File: src/rtl/ram16_arbiter.sv
// rtl/ram16_arbiter.sv - two-requester round-robin sequencer for a 16x16 single-port RAM
module ram16_arbiter #(
    parameter int DW     = 16,
    parameter int AW     = 4,
    parameter int RD_LAT = 1
) (
    input  logic            clk,
    input  logic            reset,
    input  logic [1:0]      req_valid,
    output logic [1:0]      req_ready,
    input  logic [1:0]      req_we,
    input  logic [2*AW-1:0] req_addr,
    input  logic [2*DW-1:0] req_wdata,
    output logic [1:0]      rsp_valid,
    output logic [DW-1:0]   rsp_rdata,
    output logic            busy,
    output logic [DW-1:0]   ram_data_in,
    output logic [AW-1:0]   ram_addr_in,
    output logic            ram_cs,
    output logic            ram_w_en,
    output logic            ram_op_en,
    input  logic [DW-1:0]   ram_data_out
);

    typedef enum logic [1:0] {
        IDLE  = 2'd0,
        ISSUE = 2'd1,
        WAIT  = 2'd2,
        RESP  = 2'd3
    } state_t;

    state_t          state;
    state_t          state_nxt;
    logic            grant;
    logic            accept;
    logic            owner;
    logic            last_grant;
    logic            we_q;
    logic [2:0]      lat_cnt;
    logic            lat_done;
    logic            cmd_we;
    logic [AW-1:0]   cmd_addr;
    logic [DW-1:0]   cmd_wdata;

    // The command of whichever requester the arbiter is pointing at this cycle.
    assign cmd_we    = grant ? req_we[1] : req_we[0];
    assign cmd_addr  = grant ? req_addr[2*AW-1:AW] : req_addr[AW-1:0];
    assign cmd_wdata = grant ? req_wdata[2*DW-1:DW] : req_wdata[DW-1:0];

    // WAIT lasts RD_LAT cycles; the last one is where RAM data_out is valid.
    assign lat_done = (lat_cnt == 3'(RD_LAT - 1));
    assign busy     = (state != IDLE);

    // State register.
    always_ff @(posedge clk or posedge reset) begin
        if (reset) begin
            state <= IDLE;
        end else begin
            state <= state_nxt;
        end
    end

    // Arbitration in IDLE (ready held low while reset is asserted) and next-state decode.
    always_comb begin
        state_nxt = state;
        req_ready = 2'b00;
        grant     = 1'b0;
        accept    = 1'b0;
        case (state)
            IDLE: begin
                if (req_valid == 2'b11) begin
                    grant = ~last_grant;
                end else begin
                    grant = req_valid[1];
                end
                if (!reset && req_valid != 2'b00) begin
                    req_ready = grant ? 2'b10 : 2'b01;
                    accept    = 1'b1;
                    state_nxt = ISSUE;
                end
            end
            ISSUE:   state_nxt = we_q ? RESP : WAIT;
            WAIT:    if (lat_done) state_nxt = RESP;
            RESP:    state_nxt = IDLE;
            default: state_nxt = IDLE;
        endcase
    end

    // Command capture, one-cycle RAM strobes, read-data capture and response pulse.
    always_ff @(posedge clk or posedge reset) begin
        if (reset) begin
            owner       <= 1'b0;
            last_grant  <= 1'b1;
            we_q        <= 1'b0;
            lat_cnt     <= 3'd0;
            ram_cs      <= 1'b0;
            ram_w_en    <= 1'b0;
            ram_op_en   <= 1'b0;
            ram_addr_in <= '0;
            ram_data_in <= '0;
            rsp_valid   <= 2'b00;
            rsp_rdata   <= '0;
        end else begin
            ram_cs    <= 1'b0;
            ram_w_en  <= 1'b0;
            ram_op_en <= 1'b0;
            rsp_valid <= 2'b00;
            case (state)
                IDLE: begin
                    if (accept) begin
                        owner       <= grant;
                        last_grant  <= grant;
                        we_q        <= cmd_we;
                        ram_cs      <= 1'b1;
                        ram_w_en    <= cmd_we;
                        ram_op_en   <= ~cmd_we;
                        ram_addr_in <= cmd_addr;
                        if (cmd_we) begin
                            ram_data_in <= cmd_wdata;
                        end
                    end
                end
                ISSUE: begin
                    lat_cnt <= 3'd0;
                    if (we_q) begin
                        rsp_valid <= owner ? 2'b10 : 2'b01;
                        rsp_rdata <= '0;
                    end
                end
                WAIT: begin
                    if (lat_done) begin
                        rsp_valid <= owner ? 2'b10 : 2'b01;
                        rsp_rdata <= ram_data_out;
                    end else begin
                        lat_cnt <= lat_cnt + 3'd1;
                    end
                end
                default: ;
            endcase
        end
    end

endmodule
File: config.mk
export PLATFORM = asap7
export DESIGN_NAME = ram16_arbiter
export DESIGN_NICKNAME = d
export VERILOG_FILES = /design/src/rtl/ram16_arbiter.sv
export SDC_FILE = /design/constraint.sdc
export NUM_CORES = 1
export LEC_CHECK = 0
export BUFFER_PORTS_ARGS = -buffer_cell BUFx2_ASAP7_75t_R
export CORE_ASPECT_RATIO = 1.1
export CORE_MARGIN = 2
export CORE_UTILIZATION = 45
export CORNER = TC
export DETAILED_ROUTE_END_ITERATION = 8
export PLACE_DENSITY = 0.84
export SLEW_MARGIN = 20
export SYNTH_ARGS = -nofsm -noshare
export SYNTH_HDL_FRONTEND = slang
export SYNTH_SLANG_ARGS = --single-unit
export TNS_END_PERCENT = 30
File: constraint.sdc
# times in ps, capacitances in fF
create_clock -name clk -period 340 [get_ports clk]
set_input_delay 68 -clock clk [delete_from_list [all_inputs] [get_ports clk]]
set_output_delay 68 -clock clk [all_outputs]
set_load 0.5 [all_outputs]
After elaboration in Yosys (flattened, before gate mapping)
Index checks and enable logic that the tools add are counted.

Flip-flop bits (word level): 49. Input port bits: 62. Output and inout bits: 44. Word-level logic and storage cells: 65.

Add/sub/neg operators: 1. Eq/ne operators: 8. Multiplexer cells: 30. Bitwise operators: 2. Reduce and logical (&&, ||, !) cells: 12.

Operators by type and width (number): 16-bit two-way mux (3); 16-bit case mux with 2 select lines (1); 2-bit two-way mux (8); 1-bit two-way mux (13); 2-bit inequality test, second input constant (4); 2-bit case mux with 4 select lines (1); 2-bit equality test, second input constant (3); 3-bit case mux with 2 select lines (1); 2-bit AND reduction (3); 3-bit AND reduction (2); 2-bit nonzero test (3); 4-bit two-way mux (1); 2-bit case mux with 2 select lines (1); 3-bit by 1-bit adder with 3-bit output, second input constant (1); 3-bit logical NOT (1); 3-bit two-way mux (1); 2-bit by 1-bit equality test with 1-bit output, second input constant (1); 2-bit logical NOT (1); 1-bit inverter (2); 1-bit logical AND (1); 1-bit logical NOT (1).

Longest topological paths before layout
Gate-level depths: netlist of run 1.

Depth after elaboration: 8. Depth in mapped cells: 7. Gate-level depth less buffers: 5.

Worst setup path after synthesis of run 1
No wires, ideal clock.

Kind: in2reg. From: in reset. To: reg ram_data_in[9]. Setup time: 20.5 ps. Data arrival time: 310.2 ps. Data required time: 319.5 ps. Path slack: 9.3 ps. Cell stages on the path: 6. Buffers on the path: 1. Path through: INVx2 -> NAND3x2 -> INVx4 -> AND3x2 -> BUFx6f -> AO221x2.

Longest elaborated chain between the ends: 5.

Ends and longest elaborated chain: start, declared (line 8) `input logic reset,`; 1-bit logical NOT (no source line); 1-bit logical AND (line 76) `if (!reset && req_valid != 2'b00) begin`; 1-bit two-way mux (line 76); 1-bit two-way mux (line 69) `case (state)`; 3-bit AND reduction (no source line); end signal, assigned (line 119) `ram_data_in <= cmd_wdata;`; end, declared (line 17) `output logic [DW-1:0] ram_data_in,`.

Every way passes these cells. A chain may end at the register's enable or synchronous reset.

Final worst setup path of run 1
From: reg state[1]. To: out req_ready[1].

Longest elaborated chain between the ends: 2.

Ends and longest elaborated chain: start, declared (line 32) `state_t state;`; start signal, assigned (line 59) `state <= state_nxt;`; 2-bit logical NOT (line 69); 2-bit two-way mux (line 69); end, declared (line 10) `output logic [1:0] req_ready,`.

Every way passes these cells.

==> results of run 1 <==
per-layer routing:
| metal | track usage | vias to the layer above | share of wire |
|---|---|---|---|
| M5 | 0.0399 | 0 | 0.095 |
| M1 | - | 988 | - |
| M2 | 0.131 | 1365 | 0.35 |
| M7 | 0 | - | 0 |
| M6 | 0 | 0 | 0 |
| M4 | 0.0292 | 65 | 0.12 |
| M3 | 0.115 | 188 | 0.43 |
worst paths after layout:
path | from | to | slack, ps | cells after the start
max | state[1] | req_ready[1] | 15 | 6
min | ram_data_out[11] | rsp_rdata[11] | 23 | 2
max reg2reg | state[1] | rsp_rdata[14] | 36 | 6
min reg2reg | owner | owner | 62 | 1
max in group asynchronous | reset | last_grant | 204 | 3
min in group asynchronous | reset | ram_addr_in[1] | 62 | 3
where the power goes:
part	total, uW	internal, uW	switching, uW
clock	81.0	29.0	52.1
sequential	288	256	31.9
combinational	334	171	163
per-stage QoR:
step	total power [uW]	area [um2]
2_1_floorplan	524	36.2
3_3_place_gp	621	45.1
3_5_place_dp	626	45.1
4_1_cts	704	45.9
5_1_grt	735	46.1
6_report	703	46.1
worst max-delay path: stages (launching register included):
cell	delay, ps
DFFASRHQNx1	72
AND2x4	31
NAND3x2	24
INVx4	19
NAND2x2	21
INVx1	11
BUFx2	19
layout make-up:
type | instances | share of cell area
Sequential cell | 49 | 0.403
Multi-Input combinational cell | 101 | 0.264
Clock buffer | 7 | 0.0133
Clock inverter | 1 | 0.00158
Inverter | 54 | 0.0531
Tie cell | 49 | 0.0464
Tap cell | 66 | 0.0417
Timing Repair Buffer | 111 | 0.177
placed cells by master, fill, tap and decap left out, drive strengths merged, types with 2 or more instances in the layout:
master	netlist	routed
AOI21	2	2
AO22	20	20
AND3	19	19
AO221	16	16
BUF	9	118
INV	54	55
OA21	5	5
NOR2	3	3
OR2	6	6
TIEHI	1	49
AND2	5	5
DFFASRHQN	49	49
AO32	2	2
AO21	5	5
NAND2	4	4
OAI21	3	3
OA211	2	2
repair_timing:
action	4_1_cts	5_1_grt
endpoints found under the setup margin	1	2
gates cloned	0	0
gates resized for setup	1	0
hold endpoints to repair	0	0
pin swaps	0	1
setup buffers	0	3
cell families (layout without fill, tap and decap cells):
family	count (synthesis)	in the layout	synth area share
AO/OA/AOI/OAI	58	58	0.226
buffers and inverters	63	173	0.0979
XOR/XNOR	1	1	0.00470
AND/OR/NAND/NOR	42	42	0.125
other	1	49	0.00128
flip-flops	49	49	0.545
Yosys cell counts (3+ instances only):
| master | instances |
|---|---|
| OA21x2 | 5 |
| AO221x2 | 10 |
| INVx2 | 3 |
| AO22x1 | 20 |
| OAI21x1 | 3 |
| AO221x1 | 6 |
| NAND2x1 | 4 |
| AND2x2 | 4 |
| AO21x1 | 5 |
| INVx1 | 50 |
| AND3x1 | 17 |
| OR2x2 | 6 |
| NOR2x1 | 3 |
| DFFASRHQNx1 | 49 |
| BUFx2 | 5 |
| BUFx6f | 3 |
registers in the layout, summed over array words and instances, names as in the netlist:
| name | cells |
|---|---|
| ram_data_in | 16 |
| rsp_rdata | 16 |
| ram_addr_in | 4 |
| lat_cnt | 3 |
| rsp_valid | 2 |
| state | 2 |
| last_grant | 1 |
| owner | 1 |
| ram_cs | 1 |
| ram_op_en | 1 |
| ram_w_en | 1 |
| we_q | 1 |
==> impl_metrics.py, run 1 <==
metrics = {
    "global_route": {
        "first_global_vias": 2533,
        "grt_max_degree": 50,
        "grt_overflow": 0,
        "track_usage": 0.0636,
        "grt_pass1_wl_um": 1330,
    },
    "die": {
        "row_count": 33,
        "dieWidth_um": 12.3,
        "start_util": 0.466,
        "dieArea_um2": 161,
        "core_um2": 73.1,
        "die_y_um": 13.1,
        "boundaryPins": 106,
    },
    "placed_design": {
        "gp_routability_congestion": 0.538,
        "port_buffers": 105,
        "placed_cells": 427,
        "dp_hpwl_um": 692,
        "dpl_worst_slack_ps": 37.8,
    },
    "timing": {
        "fmax_mhz": 3080,
        "tns_ps": 0,
        "fin_crit_ps": 325,
        "hold_slack_ps": 23.5,
        "slew_headroom": 0.539,
        "setup_ws_ps": 14.9,
        "drv_slew": 0,
        "setup_viol": 0,
        "worst_pin_slew_ps": 148,
        "finalHoldViolCount": 0,
        "fin_crit_sh": 0.956,
        "fin_skew_ps": 7.55,
        "rsz0062_at_grt": "no",
    },
    "worst_setup_path": {
        "critPathKind": "register to output port",
        "crit_arrival_ps": 257,
        "worstPathMaxFanout": 10,
        "cp.required_ps": 272,
        "end_kind": "output port",
        "startpoint_type": "register",
    },
    "route": {
        "vias": 2606,
        "wl_m4_um": 101,
        "detail-route-antenna-nets": 0,
        "drtPass1Iterations": 4,
        "drt-initial-drc-count": 92,
        "routed_wl_um": 849,
        "drc_errors": 0,
        "vias_per_cell": 5.95,
        "wl_m2_um": 297,
        "wl_per_cell_um": 1.94,
        "wl_m3_um": 368,
    },
    "synth": {
        "synth_top_flop_cell": "DFFASRHQNx1",
        "seq_area_frac_synth": 0.545,
        "synth.distinct_cells": 33,
        "synth_area_leaders": "DFFASRHQNx1, AO22x1, INVx1, AO221x2, AND3x1",
        "synth-seq-cells": 49,
        "synth_area_per_cell_um2": 0.159,
        "syn_area_um2": 34.1,
        "ys_warn_count": 1,
        "synth_top_cell_by_area": "DFFASRHQNx1",
        "async_reset_ff_frac": 1.00,
        "netlist.area_leader.share": 0.545,
        "synthCells": 214,
    },
    "final_layout": {
        "nets": 433,
        "diodes": 0,
        "fillers": 382,
        "final-instance-count-excl-fill": 438,
        "multiInputGateArea_um2": 12.2,
        "final_core_util": 0.631,
        "areaGrowthSynthToFinish_pct": 35.4,
        "drive_gt1_frac": 0.427,
        "regArea_um2": 18.6,
    },
    "power_and_ir_drop": {
        "power_density_nw_per_um2": 15200,
        "ir_drop_mv": 3.85,
        "p_leak_uw": 0.0284,
    },
    "cts": {
        "htree_levels": 2,
        "cts_tree": "done",
        "clock_latency_ps": 58,
        "path_clk_slew_ps": 42,
        "clock_path_buffers": 2,
        "ctsHoldBuffers": 0,
        "cts_sinks": 49,
        "numCtsBuffers": 5,
        "cts-root-buf": "BUFx2",
    },
    "run_status": {
        "status": "complete, no violations",
    },
    "run": {
        "max_cap_viol_count": 0,
    },
    "min_path": {
        "min_path_type": "primary input to register",
    },
}
No activity file was read; power rests on OpenSTA's default activity.
==> inputs of run 2 (changes only) <==
--- a/config.mk
+++ b/config.mk
@@ -8,10 +8,10 @@
 export BUFFER_PORTS_ARGS = -buffer_cell BUFx2_ASAP7_75t_R
 export CORE_ASPECT_RATIO = 1.1
 export CORE_MARGIN = 2
-export CORE_UTILIZATION = 45
+export CORE_UTILIZATION = 54
 export CORNER = TC
 export DETAILED_ROUTE_END_ITERATION = 8
-export PLACE_DENSITY = 0.84
+export PLACE_DENSITY = 0.93
 export SLEW_MARGIN = 20
 export SYNTH_ARGS = -nofsm -noshare
 export SYNTH_HDL_FRONTEND = slang
==> constraint.sdc (replaced) <==
# times in ps, capacitances in fF
create_clock -name clk -period 380 [get_ports clk]
set_input_delay 76 -clock clk [delete_from_list [all_inputs] [get_ports clk]]
set_output_delay 76 -clock clk [all_outputs]
set_load 0.5 [all_outputs]
==> run 2 against run 1 <==
- largest power group unchanged
- via count up 2.1%
- critical path depth unchanged
- final area shrank 1.0%
- core utilization is 12 points higher
- largest cell class unchanged
- power shrank 11%
- sequential share of layout area increased by 0.42 points
- sequential power down 10%
==> impl_metrics.py, run 2 (synthesis results as in run 1) <==
metrics = {
    "timing": {
        "drv_slew": 0,
        "fin_crit_sh": 0.931,
        "fmax_mhz": 2830,
        "slew_headroom": 0.557,
        "finalHoldViolCount": 0,
        "setup_viol": 0,
        "worst_pin_slew_ps": 142,
        "fin_crit_ps": 354,
        "tns_ps": 0,
        "rsz0062_at_grt": "no",
        "fin_skew_ps": 6.86,
    },
    "worst_setup_path": {
        "end_kind": "output port",
        "cp_cell_sequence": "AND2x4, NAND3x2, INVx4, NAND2x1, INVx1, BUFx2",
        "crit_arrival_ps": 278,
        "critPathKind": "register to output port",
        "slowest_delay_ps": 73,
        "startpoint_type": "register",
        "cp_slowest_cell": "DFFASRHQNx1",
        "cp.required_ps": 304,
        "worstPathMaxFanout": 10,
    },
    "cts": {
        "cts_resized": 0,
        "clock_path_buffers": 2,
        "cts_setup_buffers": 0,
        "path_clk_slew_ps": 44,
        "cts_tree": "done",
        "clock_latency_ps": 57,
        "htree_levels": 2,
        "cts-root-buf": "BUFx2",
        "numCtsBuffers": 5,
        "ctsHoldBuffers": 0,
        "cts_sinks": 49,
    },
    "power_and_ir_drop": {
        "intPower_uw": 404,
        "clkPwrFrac": 0.116,
        "combinationalPowerShare": 0.470,
        "switchingPower_uw": 220,
        "power_density_nw_per_um2": 13700,
        "ir_drop_mv": 4.09,
        "power_uw": 624,
        "swShare": 0.353,
        "p_leak_uw": 0.0279,
        "seq_power_share": 0.414,
    },
    "placed_design": {
        "dp_hpwl_um": 672,
        "placed_cells": 421,
        "port_buffers": 105,
        "gp_routability_congestion": 0.542,
    },
    "die": {
        "row_count": 30,
        "dieWidth_um": 11.6,
        "start_util": 0.561,
        "boundaryPins": 106,
        "dieArea_um2": 143,
        "core_um2": 60.8,
        "die_y_um": 12.3,
    },
    "final_layout": {
        "regArea_um2": 18.6,
        "diodes": 0,
        "areaGrowthSynthToFinish_pct": 34.0,
        "top_regs": "ram_data_in (16), rsp_rdata (16), ram_addr_in (4)",
        "layout_common_cells": "BUFx2, INVx1, DFFASRHQNx1, TIEHIx1, AO22x1",
        "multiInputGateArea_um2": 12.1,
        "nets": 430,
        "drive_gt1_frac": 0.420,
        "fillers": 318,
        "final-instance-count-excl-fill": 429,
        "layout_commonest_cell": "BUFx2",
        "final_core_util": 0.751,
    },
    "global_route": {
        "first_global_vias": 2601,
        "grt_overflow": 0,
        "track_usage": 0.0684,
        "grt_max_degree": 51,
        "grt_pass1_wl_um": 1270,
    },
    "route": {
        "drtPass1Iterations": 4,
        "vias_per_cell": 6.21,
        "routed_wl_um": 812,
        "drt-initial-drc-count": 78,
        "drc_errors": 0,
        "detail-route-antenna-nets": 0,
        "vias": 2662,
        "wl_per_cell_um": 1.89,
    },
    "run_status": {
        "status": "complete, no violations",
    },
    "run": {
        "max_cap_viol_count": 0,
    },
    "min_path": {
        "min_path_type": "primary input to register",
    },
}
## run 2: cell count changes in the layout (fill, tap and decap cells not counted), sizes merged
cell,previous run,this run
INV,55,56
BUF,118,114
## run 2: per-layer routing
metal  wire length [um]  track usage
M6                    0            0
M4                  111       0.0377
M3                  350        0.127
M5                  108       0.0502
M7                    0            0
M2                  240        0.126
## run 2: power by group through the flow
stage,Sequential (uW),Clock [uW],Combinational [uW]
CTS,259,72.9,295
global route,262,76.9,311
finish,258,72.4,293
detailed placement,264,0,294
global placement,263,0,290
floorplan,260,0,209
## run 2: final timing paths
| path | startpoint | end | slack, ps | cells after the start |
|---|---|---|---|---|
| min in group asynchronous | reset | ram_data_in[4] | 69 | 3 |
| max in group asynchronous | reset | last_grant | 236 | 3 |
| worst max-delay path | state[0] | req_ready[1] | 26 | 6 |
| worst min-delay path | ram_data_out[8] | rsp_rdata[8] | 32 | 2 |
| worst max register to register | state[1] | rsp_rdata[3] | 97 | 5 |
| worst min register to register | owner | owner | 61 | 1 |
## run 2: worst max-delay path: cells and delay by family (launching register included)
| kind | cells | cell delay, ps |
|---|---|---|
| and+or+nand+nor | 3 | 90 |
| DFF | 1 | 73 |
| buffers and inverters | 3 | 54 |
## run 2: final cells by class
cell class,instances,share of cell area
repair buffers,108,0.173
clock inverters,2,0.00351
multi-input cells,101,0.266
tie cells,49,0.0469
flip-flops and latches,49,0.407
clock buffers,6,0.0118
well taps,60,0.0383
inverters,54,0.0536
## run 2: per-stage QoR
stage          area, um2  worst slack, ps  hold slack (ps)
2_1_floorplan       36.2             39.5             60.3
3_3_place_gp        45.0             63.9             64.3
3_5_place_dp        45.0             61.3             63.5
4_1_cts             45.7             27.7             31.9
5_1_grt             45.7             15.8             27.3
6_report            45.7             26.3             32.2
==> inputs of run 3 (changes only) <==
--- a/config.mk
+++ b/config.mk
@@ -5,13 +5,14 @@
 export SDC_FILE = /design/constraint.sdc
 export NUM_CORES = 1
 export LEC_CHECK = 0
+export ABC_AREA = 1
 export BUFFER_PORTS_ARGS = -buffer_cell BUFx2_ASAP7_75t_R
 export CORE_ASPECT_RATIO = 1.1
 export CORE_MARGIN = 2
-export CORE_UTILIZATION = 54
+export CORE_UTILIZATION = 56
 export CORNER = TC
 export DETAILED_ROUTE_END_ITERATION = 8
-export PLACE_DENSITY = 0.93
+export PLACE_DENSITY = 0.87
 export SLEW_MARGIN = 20
 export SYNTH_ARGS = -nofsm -noshare
 export SYNTH_HDL_FRONTEND = slang
==> run 3 against run 2 <==
- final cell count rose by 21%
- clock skew increased by 0.30 ps
- synthesized cell count rose by 40%
- critical path type unchanged
- largest cell class unchanged
==> impl_metrics.py, run 3 <==
metrics = {
    "run_status": {
        "status": "complete, no violations",
    },
    "timing": {
        "fin_crit_ps": 355,
        "setup_ws_ps": 25.0,
        "finalHoldViolCount": 0,
        "slew_headroom": 0.561,
        "fin_crit_sh": 0.934,
        "drv_slew": 0,
        "fin_skew_ps": 7.16,
        "tns_ps": 0,
        "rsz0062_at_grt": "no",
        "setup_viol": 0,
        "worst_pin_slew_ps": 141,
        "fmax_mhz": 2820,
    },
    "global_route": {
        "grt_pass1_wl_um": 1400,
        "grt_overflow": 0,
        "grt_max_degree": 50,
        "first_global_vias": 2840,
        "track_usage": 0.0679,
    },
    "worst_setup_path": {
        "cp.required_ps": 304,
        "critPathKind": "register to output port",
        "cp_cell_sequence": "AND2x2, INVx3, NOR2x2, NAND2x1, INVx1, BUFx2",
        "end_kind": "output port",
        "crit_arrival_ps": 279,
        "startpoint_type": "register",
        "worstPathMaxFanout": 12,
        "cp_slowest_cell": "DFFASRHQNx1",
        "slowest_delay_ps": 81,
    },
    "final_layout": {
        "diodes": 0,
        "areaGrowthSynthToFinish_pct": 28.5,
        "layout_common_cells": "BUFx2, OAI21x1, INVx1",
        "top_regs": "ram_data_in (16), rsp_rdata (16), ram_addr_in (4)",
        "design_area_um2": 52.2,
        "layout_commonest_cell": "BUFx2",
        "final_core_util": 0.750,
        "fillers": 385,
        "nets": 516,
        "drive_gt1_frac": 0.292,
        "final-instance-count-excl-fill": 519,
    },
    "synth": {
        "synth-seq-cells": 49,
        "synth.top_cells.by_count": "OAI21x1, INVx1, NAND2x1",
        "synthCells": 299,
        "synth_top_flop_cell": "DFFASRHQNx1",
        "async_reset_ff_frac": 1.00,
        "seq_area_frac_synth": 0.458,
        "yosys.cell_count.top_type": "OAI21x1",
        "synth_area_leaders": "DFFASRHQNx1, OAI21x1, NAND2x1, INVx1, OAI22x1",
        "synth.distinct_cells": 23,
        "ys_warn_count": 1,
        "synth_top_cell_by_area": "DFFASRHQNx1",
        "netlist.area_leader.share": 0.458,
        "synth_area_per_cell_um2": 0.136,
        "syn_area_um2": 40.6,
    },
    "die": {
        "die_y_um": 12.9,
        "start_util": 0.584,
        "dieWidth_um": 12.1,
        "boundaryPins": 106,
        "core_um2": 69.5,
        "row_count": 32,
        "dieArea_um2": 157,
    },
    "route": {
        "vias_per_cell": 5.69,
        "routed_wl_um": 854,
        "drt-initial-drc-count": 56,
        "wl_m2_um": 299,
        "wl_m4_um": 116,
        "drtPass1Iterations": 2,
        "wl_m3_um": 389,
        "detail-route-antenna-nets": 0,
        "wl_per_cell_um": 1.65,
        "vias": 2955,
        "drc_errors": 0,
    },
    "power_and_ir_drop": {
        "p_leak_uw": 0.0331,
        "ir_drop_mv": 3.37,
        "power_density_nw_per_um2": 13300,
        "switchingPower_uw": 295,
        "intPower_uw": 400,
        "seq_power_share": 0.376,
        "clkPwrFrac": 0.120,
        "combinationalPowerShare": 0.504,
        "swShare": 0.424,
    },
    "run": {
        "max_cap_viol_count": 0,
    },
    "placed_design": {
        "placed_cells": 510,
        "dpl_worst_slack_ps": 65.3,
        "port_buffers": 105,
        "placed_area_um2": 51.2,
        "dp_hpwl_um": 730,
        "gp_routability_congestion": 0.523,
    },
    "cts": {
        "cts_sinks": 49,
        "cts-root-buf": "BUFx2",
        "ctsHoldBuffers": 0,
        "cts_tree": "done",
        "htree_levels": 2,
        "clock_path_buffers": 2,
        "numCtsBuffers": 5,
        "path_clk_slew_ps": 46,
        "clock_latency_ps": 58,
    },
    "min_path": {
        "min_path_type": "primary input to register",
    },
}
[run 3: cell families (layout without fill, tap and decap cells)]
family | count (synthesis) | count (layout) | synth area share
other cells | 1 | 49 | 0.00108
compound gates | 89 | 89 | 0.255
simple gates | 74 | 74 | 0.166
flops | 49 | 49 | 0.458
buf+inv | 86 | 194 | 0.121
[run 3: layout make-up]
cell class | count | area (um2) | share of cell area
Tie cell | 49 | 2.14 | 0.0411
Tap cell | 64 | 1.87 | 0.0358
Sequential cell | 49 | 18.6 | 0.356
Multi-Input combinational cell | 163 | 17.1 | 0.327
Timing Repair Buffer | 112 | 8.33 | 0.160
Inverter | 74 | 3.34 | 0.0640
Clock buffer | 7 | 0.744 | 0.0143
Clock inverter | 1 | 0.102 | 0.00196
[run 3: power by group through the flow]
stage          logic (uW)  registers (uW)  clock network [uW]
2_1_floorplan         269             263                   0
3_3_place_gp          349             266                   0
3_5_place_dp          354             267                   0
4_1_cts               355             262                83.9
5_1_grt               374             265                87.5
6_report              350             261                83.3
[run 3: worst paths after layout]
| check | start | to | slack [ps] | cells after the start |
|---|---|---|---|---|
| max in group asynchronous | reset | last_grant | 248 | 3 |
| max | state[1] | req_ready[1] | 25 | 6 |
| min reg2reg | rsp_rdata[5] | rsp_rdata[5] | 53 | 1 |
| max reg2reg | state[1] | ram_data_in[9] | 57 | 7 |
| min in group asynchronous | reset | we_q | 60 | 3 |
| min | req_addr[6] | ram_addr_in[2] | 28 | 3 |
[run 3: per-layer routing]
metal  vias to the layer above  track usage  part of all wire
M4                          52       0.0432              0.14
M2                        1536        0.137              0.35
M1                        1171            -                 -
M7                           -            0                 0
M6                           0            0                 0
M3                         196        0.129              0.46
M5                           0       0.0247             0.057
[run 3: per-stage QoR]
step / hold WS [ps] / power, uW
floorplan: 54.9 / 531
global placement: 56.0 / 614
detailed placement: 56.4 / 621
CTS: 28.8 / 700
global route: 27.0 / 727
finish: 28.3 / 695
[run 3: worst max-delay path, delay by kind of cell (launching register included)]
| kind | cells | cell delay, ps |
|---|---|---|
| flip-flops | 1 | 81 |
| AND/OR/NAND/NOR | 3 | 72 |
| buffers and inverters | 3 | 66 |
[run 3: what timing repair did]
action / 4_1_cts / 5_1_grt
setup endpoints to repair: 0 / 1
setup buffers: 0 / 1
resized for setup: 0 / 0
